File: config.mk
export PLATFORM = ihp-sg13g2
export DESIGN_NAME = stream_mux_n
export DESIGN_NICKNAME = d
export VERILOG_FILES = /design/src/rtl/stream_mux_n.sv
export SDC_FILE = /design/constraint.sdc
export NUM_CORES = 1
export LEC_CHECK = 0
export BUFFER_PORTS_ARGS = -buffer_cell sg13g2_buf_4
export CAP_MARGIN = 20
export CELL_PAD_IN_SITES_DETAIL_PLACEMENT = 1
export CELL_PAD_IN_SITES_GLOBAL_PLACEMENT = 1
export CORE_MARGIN = 25
export CORE_UTILIZATION = 33
export CTS_CLUSTER_DIAMETER = 200
export CTS_CLUSTER_SIZE = 6
export DETAILED_ROUTE_END_ITERATION = 10
export PLACE_DENSITY_LB_ADDON = 0.1
export SYNTH_ARGS = -nofsm -noshare
export SYNTH_HDL_FRONTEND = slang
export SYNTH_SLANG_ARGS = --single-unit
File: constraint.sdc
create_clock -name clk -period 2.3 [get_ports clk]
set_clock_uncertainty 0.05 [all_clocks]
set_input_delay 0 -clock clk [delete_from_list [all_inputs] [get_ports clk]]
set_output_delay 0 -clock clk [all_outputs]
set_load 0.05 [all_outputs]
File: src/rtl/stream_mux_n.sv
// rtl/stream_mux_n.sv - N-to-1 valid/ready stream mux with packet locking and a registered output stage
module stream_mux_n #(
  parameter int DWidth = 32,
  parameter int NumIn = 5,
  localparam int SelWidth = $clog2(NumIn)
) (
  input  logic                    clk,
  input  logic                    rst_n,
  input  logic [NumIn*DWidth-1:0] data_i,
  input  logic [NumIn-1:0]        valid_i,
  input  logic [NumIn-1:0]        last_i,
  output logic [NumIn-1:0]        ready_o,
  input  logic                    mode_i,
  input  logic [SelWidth-1:0]     select_i,
  output logic [DWidth-1:0]       data_o,
  output logic                    valid_o,
  output logic                    last_o,
  input  logic                    ready_i,
  output logic [SelWidth-1:0]     grant_o
);

  localparam logic [SelWidth:0]   NumInW  = (SelWidth+1)'(NumIn);
  localparam logic [SelWidth-1:0] LastIdx = SelWidth'(NumIn - 1);

  logic [SelWidth-1:0] rr_ptr;
  logic [SelWidth-1:0] lock_idx;
  logic                locked;

  logic [SelWidth-1:0] rr_g;
  logic                rr_found;
  logic [SelWidth:0]   rr_idx;
  logic [SelWidth-1:0] g;
  logic                gv;
  logic [DWidth-1:0]   g_data;
  logic                g_valid;
  logic                g_last;
  logic                space;
  logic                accept;

  // Round-robin scan starting at rr_ptr, wrapping modulo NumIn.
  always_comb begin
    rr_found = 1'b0;
    rr_g     = '0;
    rr_idx   = '0;
    for (int i = 0; i < NumIn; i++) begin
      rr_idx = {1'b0, rr_ptr} + (SelWidth+1)'(i);
      if (rr_idx >= NumInW) rr_idx = rr_idx - NumInW;
      if (!rr_found && valid_i[rr_idx[SelWidth-1:0]]) begin
        rr_found = 1'b1;
        rr_g     = rr_idx[SelWidth-1:0];
      end
    end
  end

  // A held packet lock overrides both arbitration modes.
  always_comb begin
    if (locked) begin
      gv = 1'b1;
      g  = lock_idx;
    end else if (!mode_i) begin
      gv = ({1'b0, select_i} < NumInW);
      g  = select_i;
    end else begin
      gv = rr_found;
      g  = rr_g;
    end
  end

  always_comb begin
    g_data  = '0;
    g_valid = 1'b0;
    g_last  = 1'b0;
    for (int k = 0; k < NumIn; k++) begin
      if (g == SelWidth'(k)) begin
        g_data  = data_i[k*DWidth +: DWidth];
        g_valid = valid_i[k];
        g_last  = last_i[k];
      end
    end
  end

  assign space  = !valid_o || ready_i;
  assign accept = gv && g_valid && space;

  always_comb begin
    ready_o = '0;
    for (int k = 0; k < NumIn; k++) begin
      ready_o[k] = rst_n && gv && space && (g == SelWidth'(k));
    end
  end

  always_ff @(posedge clk or negedge rst_n) begin
    if (!rst_n) begin
      data_o   <= '0;
      valid_o  <= 1'b0;
      last_o   <= 1'b0;
      grant_o  <= '0;
      rr_ptr   <= '0;
      locked   <= 1'b0;
      lock_idx <= '0;
    end else begin
      if (accept) begin
        data_o  <= g_data;
        last_o  <= g_last;
        grant_o <= g;
        valid_o <= 1'b1;
        locked  <= !g_last;
        if (!g_last) lock_idx <= g;
        // Pointer only advances past a source once its packet has ended.
        if (g_last && mode_i) rr_ptr <= (g == LastIdx) ? '0 : g + SelWidth'(1);
      end else if (ready_i) begin
        valid_o <= 1'b0;
      end
    end
  end

endmodule

---- Word level (Yosys, flattened, before mapping) ----
Cells that the tools add are included.
operators by class
  bitwise logic cells ..................... 1
  magnitude comparators ................... 11
  reductions and logical operators ........ 25
  $add $sub $neg .......................... 10
  eq/ne operators ......................... 4
  mux-type cells .......................... 47
operators by type and width
  operator                                                     count
  2-to-1 mux 32 bit                                            5
  2-to-1 mux 3 bit                                             13
  2-to-1 mux 1 bit                                             24
  less-than comparator 3 x 4 -> 1 bit (second input constant)  5
  >= comparator 4 x 3 -> 1 bit (second input constant)         4
  binary-select mux 1 bit (select 3 bit)                       5
  subtractor 3 bit (second input constant)                     5
  logical AND 1 bit                                            14
  adder 3 x 2 -> 4 bit (second input constant)                 2
  equality test 3 x 2 -> 1 bit (second input constant)         2
  zero test 1 bit                                              6
  adder 3 x 1 -> 4 bit (second input constant)                 1
  adder 3 x 3 -> 4 bit (second input constant)                 1
  AND reduction 2 bit                                          2
  adder 3 x 1 -> 3 bit (second input constant)                 1
  equality test 3 x 1 -> 1 bit (second input constant)         1
  equality test 3 bit (second input constant)                  1
  >= comparator 3 bit (second input constant)                  1
  zero test 3 bit                                              1
  less-than comparator 3 bit (second input constant)           1
  nonzero test 2 bit                                           1
  logical OR 1 bit                                             1
  inverter 1 bit                                               1
word-level totals
  logic and storage cells ................. 105
  flip-flop bits (word level) ............. 44
  input bits .............................. 177

---- Longest topological paths before layout ----
Gate-level depths: netlist of run 1.
  depth after elaboration ................. 28
  gate-level depth with buffers ........... 16
  mapped depth without buffers ............ 10

---- Least setup slack after synthesis of run 1 ----
No wires, ideal clock.
  kind .................................... register -> output
  start ................................... register rr_ptr[2]
  end ..................................... output port ready_o[0]
  cell stages (with the launch flop) ...... 16
  buffers on the path ..................... 7
  path slack .............................. 0.035 ns
  arrival ................................. 2.215 ns
  cell sequence ........................... dfrbpq_1 > buf_8 > nor2b_2 > buf_4 > or3_2 > and4_1 > buf_4 > nor4_1 > or4_1 > o21ai_1 > buf_2 > buf_4 > buf_8 > buf_2 > nand3_1 > nor3_1
between the ends
  word-level cells in the longest chain between the ends .. 22
  elaborated cells on any way between the ends .. 55
  classes of those cells .................. add/sub: 9; order compare: 5; mux: 29; reduce/logical: 12
RTL lines
  item                                                                           RTL line  source
  start: declaration                                                             25        logic [SelWidth-1:0] rr_ptr;
  start signal: assignment                                                       110       if (g_last && mode_i) rr_ptr <= (g == LastIdx) ? '0 : g + SelWidth'(1);
  parallel branches: the longest is 21 deep, another holds adder 3 x 1 -> 4 bit  --
  logical AND 1 bit *                                                            88        ready_o[k] = rst_n && gv && space && (g == SelWidth'(k));
  end: declaration                                                               12        output logic [NumIn-1:0] ready_o,
Mark *: on every way between the ends. The select of a mux whose other input is x is not followed.

---- Final worst setup path of run 1 ----
  start ................................... register rr_ptr[0]
  end ..................................... output port ready_o[0]
Same word-level chain as after synthesis.

==> results of run 1 <==
-- layout make-up --
| cell class | count | area share (%) |
|---|---|---|
| clock buffer | 9 | 1.81 |
| multi-input combinational | 367 | 39.4 |
| sequential | 44 | 18.4 |
| clock inverter | 4 | 0.185 |
| inverter | 10 | 0.479 |
| timing repair buffer | 344 | 39.7 |
-- logic make-up after synthesis --
logic type             synth area share [%]
AO/OA/AOI/OAI                          14.8
XOR/XNOR                              0.596
multiplexers                           29.7
flip-flops                             29.5
AND/OR/NAND/NOR                        17.2
buffers and inverters                  8.25
-- through the flow --
step,worst slack [ns],hold slack [ns],utilization (%)
after global routing,-0.148,0.115,55.1
after CTS,0.00340,0.109,52.3
final,0.0320,0.122,55.1
after floorplan,0.0349,0.0470,-
after detailed placement,-0.155,0.169,50.8
after global placement,-0.123,0.170,50.8
-- sequential cells by signal, indices dropped and copies added (netlist names) --
signal    flops
data_o       32
grant_o       3
last_o        1
lock_idx      3
locked        1
rr_ptr        3
valid_o       1
-- repair_timing --
action,CTS,global route
resized for setup,10,72
endpoints found under the setup margin,42,48
endpoints found under the hold margin,3,0
setup buffers,2,26
pin swaps,3,29
hold buffers,2,0
-- worst max-delay path by stage --
| stage | depth (start not counted) | to | slack, ns |
|---|---|---|---|
| 3_3_place_gp | 16 | data_o[24]$_DFFE_PN0P_ | -0.12 |
| 6_report | 14 | ready_o[0] | 0.03 |
| 2_1_floorplan | 15 | ready_o[0] | 0.03 |
| 4_1_cts | 16 | data_o[25]$_DFFE_PN0P_ | 0.003 |
| 5_1_grt | 15 | data_o[15]$_DFFE_PN0P_ | -0.15 |
| 3_5_place_dp | 16 | data_o[25]$_DFFE_PN0P_ | -0.16 |
-- layout by cell type (no fill, tap or decap), types with 9 or more instances in the layout --
cell type  Yosys  final
dfrbpq_1      44     41
nand2_1       53     50
and2_1        12     12
buf_1         10     73
nor2_1        19     14
a21oi_1       10      9
buf_8          8     32
buf_4          9    223
o21ai_1       48     48
nand3_1       10     10
inv_1          9     13
a22oi_1       41     41
mux2_1       112    112
buf_2         17     20
-- worst min-delay path: cells and delay by family --
family / cells / cell delay (ns)
muxes: 1 / 0.11
buffers and inverters: 1 / 0.06
AOI/OAI and AO/OA: 2 / 0.14
-- report_power, final --
group / internal [mW] / switching, mW
logic: 2.85 / 2.53
registers: 1.58 / 0.153
clock network: 0.293 / 0.199
-- routing by layer --
metal / GRT usage [%] / up-vias / part of all wire, %
Metal1: - / 2352 / -
Metal2: 21.2 / 2111 / 55
Metal3: 13.8 / 59 / 43
Metal4: 0.0901 / 0 / 1.5
Metal5: 0 / - / 0
==> results.json, run 1 <==
{
  "endpoint_kind": "primary output",
  "synth_ff_type": "dfrbpq_1",
  "numPlacedInstances": 736,
  "grt_setup_unrepaired": "true",
  "antenna_found_initial": 0,
  "status": "finished, final reports clean",
  "tightestPinTransition_ns": 0.245,
  "wirelength_um": 26500,
  "dieArea_um2": 39500,
  "dpl_cell_area_um2": 10800,
  "cpPeakStageDelay_ns": 0.25,
  "cts_max_path_buffers": 2,
  "synth_most_common_cell": "mux2_1",
  "finalSetupViolCount": 0,
  "area_growth_pct": 60.8,
  "slew_headroom_pct": 90.2,
  "hold_viol": 0,
  "slew_viol_final": 0,
  "synth_seq_cells": 44,
  "tap_cells": 0,
  "stdcell_count": 778,
  "finalCritPeriodShare_pct": 98.6,
  "crit_type": "register to primary output",
  "clk_pin_slew_worst_paths_ns": 0.03,
  "r2r_slack_ns": 0.03,
  "cp.buffers_inverters": 6,
  "clock_tree.htree_level_count": 3,
  "hold_start": "data_i[64]",
  "whs_endpoint": "data_o[0]$_DFFE_PN0P_",
  "grt_use_total_pct": 8.58,
  "dieHeight_um": 199,
  "vias": 4522,
  "arrival_ns": 2.22,
  "reg2regPathDepth": 15,
  "synth_area_per_cell_um2": 15.7,
  "grt_max_degree": 9,
  "pin_count": 219,
  "syn_area_um2": 7300,
  "synth_warnings": 1,
  "routed-wl-metal4_um": 400,
  "fillers": 1455,
  "crit_required_ns": 2.25,
  "synth_cell_types": 35,
  "grt_overflow_total": 0,
  "initial_core_util_pct": 34.3,
  "antennaDiodeCount": 0,
  "io_buffers": 218,
  "hold_depth": 4,
  "grt_pass1_wl_um": 37700,
  "drt-metal2-wl_um": 14600,
  "cts_sinks": 44,
  "slowest_stage": "dfrbpq_2",
  "gp_congestion": 0.623,
  "startpoint": "rr_ptr[0]$_DFFE_PN0P_",
  "seq_area_frac_synth_pct": 29.5,
  "crit_top_cell": "buf_8",
  "via_per_inst": 5.81,
  "design_area_um2": 11700,
  "dr.pass1.iters": 4,
  "timing.rr.end": "data_o[29]$_DFFE_PN0P_",
  "ir_drop_mv": 12.7,
  "grt_pass1_vias": 5052,
  "synth_top_area_share_pct": 29.5,
  "power_density_nw_per_um2": 647,
  "ant_nets": 0,
  "drc_errors": 0,
  "fin_tns_setup_ns": 0,
  "synth_commonest_cells": "mux2_1, nand2_1, o21ai_1, dfrbpq_1, a22oi_1",
  "core-area_um2": 21300,
  "synthCells": 465,
  "nNetsFinal": 953,
  "worstHoldPathType": "primary input to register",
  "drive_gt1_share_pct": 39.7,
  "drt_iter0_drc": 243,
  "clkLatencyLatePin_ns": 0.17,
  "multi_input_area_um2": 4630,
  "power.leakage_nw": 634,
  "wl_metal3_um": 11500,
  "fmax_ghz": 0.441,
  "cts_buffers": 9,
  "cp-start-kind": "register",
  "wl_per_cell_um": 34.1,
  "cts-root-buf": "buf_8",
  "cap_violations": 0,
  "synth_top_cells_by_area": "dfrbpq_1, mux2_1, a22oi_1",
  "layout_min_cycle_time_ns": 2.27,
  "synth.net_count": 642,
  "seq_area_um2": 2160,
  "r2r_start": "rr_ptr[0]$_DFFE_PN0P_",
  "crit_chain": "buf_8, nor2_2, a22oi_1, and4_2, buf_1, nor4_1, or4_1, o21ai_1, buf_2, buf_8, buf_8, nand3_1, nor3_2, buf_8",
  "drv_fanout": 0,
  "hpwl_um": 22800,
  "path_delay_family": "simple AND/OR/NAND/NOR gates",
  "cp_max_fo": 7,
  "fp-row-count": 38,
  "synth_largest_area_cell": "dfrbpq_1",
  "finalPower_mw": 7.60,
  "dieWidth_um": 199,
  "cts_tree": "done"
}
(Power assumes the default switching activity.)
==> inputs of run 2 (changes only) <==
- BUFFER_PORTS_ARGS: -buffer_cell sg13g2_buf_4 -> default
- CORE_UTILIZATION: 33 -> 44
- DONT_BUFFER_PORTS: default -> 1
==> results.json, run 2 (synthesis results as in run 1) <==
{
  "slew_viol_final": 0,
  "r2r_start": "rr_ptr[1]$_DFFE_PN0P_",
  "status": "finished with violations",
  "final_cell_mix": "mux2_1, buf_1, nand2_1, o21ai_1",
  "cts_sinks": 44,
  "power_density_nw_per_um2": 776,
  "grt_use_total_pct": 9.40,
  "crit_required_ns": 2.36,
  "finalCritPeriodShare_pct": 102,
  "timing.rr.end": "rr_ptr[0]$_DFFE_PN0P_",
  "cts_tree": "done",
  "dieHeight_um": 179,
  "cap_violations": 0,
  "pre_cts_ws_ns": -0.188,
  "ant_nets": 0,
  "fin_tns_setup_ns": -0.754,
  "cts-root-buf": "buf_4",
  "io_buffers": 0,
  "wl_per_cell_um": 39.7,
  "slew_headroom_pct": 89.0,
  "largest_register": "data_o",
  "worstHoldPathType": "primary input to register",
  "fin_util_pct": 56.3,
  "cts_max_path_buffers": 2,
  "hold_start": "data_i[89]",
  "ir_drop_mv": 9.95,
  "crit_type": "register to register",
  "grt_pass1_vias": 4117,
  "layout_min_cycle_time_ns": 2.35,
  "hold_viol": 0,
  "hold_depth": 3,
  "hpwl_um": 18700,
  "drt_iter0_drc": 268,
  "clkLatencyLatePin_ns": 0.23,
  "power.leakage_nw": 443,
  "cts_buffers": 9,
  "cp_max_fo": 6,
  "dr.pass1.iters": 4,
  "grt_pass1_wl_um": 32500,
  "via_per_inst": 6.67,
  "drive_gt1_share_pct": 16.3,
  "wirelength_um": 24100,
  "grt_overflow_total": 0,
  "fp-row-count": 33,
  "clock_tree.htree_level_count": 3,
  "final_common_cell": "mux2_1",
  "tightestPinTransition_ns": 0.275,
  "whs_endpoint": "data_o[25]$_DFFE_PN0P_",
  "drc_errors": 0,
  "initial_core_util_pct": 45.7,
  "clk_pin_slew_worst_paths_ns": 0.05,
  "endpoint_kind": "register",
  "finalSetupViolCount": 32,
  "area_growth_pct": 23.3,
  "reg2regPathDepth": 14,
  "arrival_ns": 2.42,
  "grt_max_degree": 45,
  "fmax_ghz": 0.425,
  "grt_setup_unrepaired": "true",
  "dieWidth_um": 179,
  "postLayoutSetupSlackWorst_ns": -0.0547,
  "r2r_slack_ns": -0.05,
  "core-area_um2": 16000,
  "vias": 4050,
  "largest_reg_flops": 32,
  "gp_congestion": 0.609,
  "dieArea_um2": 32000,
  "antenna_found_initial": 0,
  "violations": "negative setup slack",
  "antennaDiodeCount": 0,
  "cp-start-kind": "register",
  "nNetsFinal": 782,
  "drv_fanout": 0,
  "tap_cells": 0,
  "pin_count": 219
}
-- run 2: routing by layer --
layer / track usage, % / up-vias / routed length, um
Metal1: - / 2023 / -
Metal2: 24.0 / 1913 / 13200
Metal3: 14.6 / 112 / 10300
Metal4: 0 / 2 / 629
Metal5: 0 / - / 9
-- run 2: cell type report --
| cell class | count | area [um^2] |
|---|---|---|
| Fill cell | 1071 | 6980 |
| Multi-Input combinational cell | 367 | 4620 |
| Sequential cell | 44 | 2160 |
| Timing Repair Buffer | 173 | 2000 |
| Clock buffer | 9 | 131 |
| Inverter | 10 | 68.9 |
| Clock inverter | 4 | 21.8 |
-- run 2: worst max-delay path: stages, from the launching register on --
cell	delay, ns
dfrbpq_2	0.26
buf_1	0.10
mux2_1	0.15
or3_2	0.19
and4_2	0.13
buf_8	0.08
nand3b_1	0.14
o21ai_1	0.13
o21ai_1	0.13
buf_1	0.12
mux2_1	0.16
a22oi_1	0.15
nor4_2	0.15
buf_2	0.13
mux2_1	0.16
-- run 2: metrics by stage --
step | hold slack (ns) | cell area (um^2) | std cells | total power [mW]
2_1_floorplan | 0.0470 | 7300 | 465 | 5.01
3_3_place_gp | 0.0705 | 7770 | 526 | 5.92
3_5_place_dp | 0.0727 | 7770 | 526 | 6.01
4_1_cts | 0.000252 | 8510 | 578 | 6.55
5_1_grt | 0.00432 | 9000 | 607 | 7.41
6_report | 0.0116 | 9000 | 607 | 6.99
-- run 2: what timing repair did --
item,in CTS,in global routing
hold endpoints to repair,65,0
setup buffers,17,23
hold buffers,22,0
pin swaps,11,26
setup endpoints to repair,46,48
gates resized for setup,24,43
-- run 2: worst max-delay path by stage --
stage                          start                 endpoint  slack, ns  cells after the start
4_1_cts        rr_ptr[1]$_DFFE_PN0P_   data_o[11]$_DFFE_PN0P_     -0.005                     16
6_report       rr_ptr[1]$_DFFE_PN0P_    rr_ptr[0]$_DFFE_PN0P_      -0.05                     14
3_3_place_gp   rr_ptr[1]$_DFFE_PN0P_    rr_ptr[0]$_DFFE_PN0P_      -0.11                     13
3_5_place_dp   rr_ptr[0]$_DFFE_PN0P_    data_o[9]$_DFFE_PN0P_      -0.19                     15
5_1_grt        rr_ptr[0]$_DFFE_PN0P_  lock_idx[0]$_DFFE_PN0P_      -0.21                     14
2_1_floorplan  rr_ptr[2]$_DFFE_PN0P_               ready_o[0]       0.03                     15
-- run 2: power by group --
part | internal, mW | total [mW] | switching, mW
clock network | 0.149 | 0.336 | 0.186
logic | 2.46 | 4.40 | 1.94
registers | 1.58 | 2.25 | 0.674
total | 4.18 | 6.99 | 2.80
==> inputs of run 3 (changes only) <==
- CORE_UTILIZATION: 44 -> 50
- clock period: 2.3 -> 2.9 ns (I/O delays scaled with it)
==> results.json, run 3 (synthesis results as in run 1) <==
{
  "final_common_cell": "mux2_1",
  "core-area_um2": 14100,
  "cts-root-buf": "buf_4",
  "design_area_um2": 7690,
  "grt_max_degree": 45,
  "finalSetupViolCount": 0,
  "cap_violations": 0,
  "cpPeakStageDelay_ns": 0.27,
  "slew_viol_final": 0,
  "cp_max_fo": 8,
  "crit_top_cell": "buf_1",
  "slowest_stage": "or4_1",
  "fp-row-count": 31,
  "slew_headroom_pct": 89.0,
  "status": "finished, final reports clean",
  "stdcell_count": 519,
  "dieArea_um2": 29200,
  "dieHeight_um": 171,
  "nNetsFinal": 694,
  "ant_nets": 0,
  "power.leakage_nw": 388,
  "via_per_inst": 7.00,
  "io_buffers": 0,
  "grt_pass1_wl_um": 30600,
  "initial_core_util_pct": 51.9,
  "cp-start-kind": "register",
  "cts_tree": "done",
  "crit_chain": "buf_1, nor2b_2, or3_2, and4_1, nor4_1, or4_1, o21ai_1, buf_1, buf_2, nand3_1, nor3_1, buf_1",
  "antenna_found_initial": 0,
  "worstHoldPathType": "primary input to register",
  "path_delay_family": "simple AND/OR/NAND/NOR gates",
  "hpwl_um": 17600,
  "grt_overflow_total": 0,
  "grt_pass1_vias": 3944,
  "cp.buffers_inverters": 4,
  "drt_iter0_drc": 293,
  "drive_gt1_share_pct": 5.97,
  "largest_reg_flops": 32,
  "cts_max_path_buffers": 2,
  "dpl_cell_area_um2": 7240,
  "dr.pass1.iters": 4,
  "endpoint_kind": "primary output",
  "area_growth_pct": 5.34,
  "grt_setup_unrepaired": "false",
  "crit_required_ns": 2.85,
  "vias": 3631,
  "finalCritPeriodShare_pct": 92.1,
  "finalPower_mw": 4.67,
  "clock_tree.htree_level_count": 3,
  "wirelength_um": 21200,
  "ir_drop_mv": 5.12,
  "dieWidth_um": 171,
  "gp_congestion": 0.632,
  "fmax_ghz": 0.375,
  "arrival_ns": 2.62,
  "antennaDiodeCount": 0,
  "cts_buffers": 9,
  "clkLatencyLatePin_ns": 0.23,
  "cts_sinks": 44,
  "layout_min_cycle_time_ns": 2.67,
  "final_cell_mix": "mux2_1, buf_1, nand2_1, o21ai_1, dfrbpq_1",
  "wl_per_cell_um": 40.8,
  "hold_viol": 0,
  "numPlacedInstances": 484,
  "drc_errors": 0,
  "fin_tns_setup_ns": 0,
  "crit_type": "register to primary output",
  "power_density_nw_per_um2": 607,
  "tap_cells": 0,
  "drv_fanout": 0,
  "clk_pin_slew_worst_paths_ns": 0.05,
  "grt_use_total_pct": 9.55,
  "fin_util_pct": 54.7,
  "tightestPinTransition_ns": 0.276,
  "largest_register": "data_o",
  "pin_count": 219
}
run 3: worst min-delay path: cells and delay by family:
kind	cells	cell delay, ns
AOI/OAI and AO/OA	2	0.14
muxes	1	0.11
run 3: area by class of cell:
class,instances,area [um^2]
Clock buffer,9,131
Clock inverter,4,21.8
Fill cell,965,6370
Inverter,10,56.2
Multi-Input combinational cell,367,4550
Sequential cell,44,2160
Timing Repair Buffer,85,778
run 3: final timing paths:
check	startpoint	end	slack [ns]	cells past startpoint
min reg2reg	lock_idx[2]$_DFFE_PN0P_	lock_idx[2]$_DFFE_PN0P_	0.28	1
max	rr_ptr[0]$_DFFE_PN0P_	ready_o[4]	0.23	12
max in group asynchronous	rst_n	data_o[16]$_DFFE_PN0P_	1.96	3
min in group asynchronous	rst_n	lock_idx[2]$_DFFE_PN0P_	0.32	1
min	data_i[82]	data_o[18]$_DFFE_PN0P_	0.008	3
max reg2reg	rr_ptr[0]$_DFFE_PN0P_	data_o[26]$_DFFE_PN0P_	0.25	13
run 3: stage by stage:
step           setup slack (ns)  hold slack, ns
2_1_floorplan             0.635          0.0470
3_3_place_gp              0.248          0.0719
3_5_place_dp              0.167          0.0721
4_1_cts                   0.150        0.000385
5_1_grt                  0.0172         0.00580
6_report                  0.230         0.00820
run 3: metal layers:
layer	global-route usage [%]	routed length [um]
Metal3	16.1	10000
Metal5	0	0
Metal4	0.0156	393
Metal2	22.8	10700
run 3: power breakdown:
group,internal [mW],total (mW),switching (mW)
sequential,1.25,1.76,0.518
combinational,1.33,2.65,1.32
clock,0.118,0.260,0.141
total,2.70,4.67,1.97
run 3: what timing repair did:
item	CTS	global route
resized for setup	0	7
setup buffers	0	1
hold endpoints to repair	57	0
hold buffers	14	0
endpoints found under the setup margin	0	24
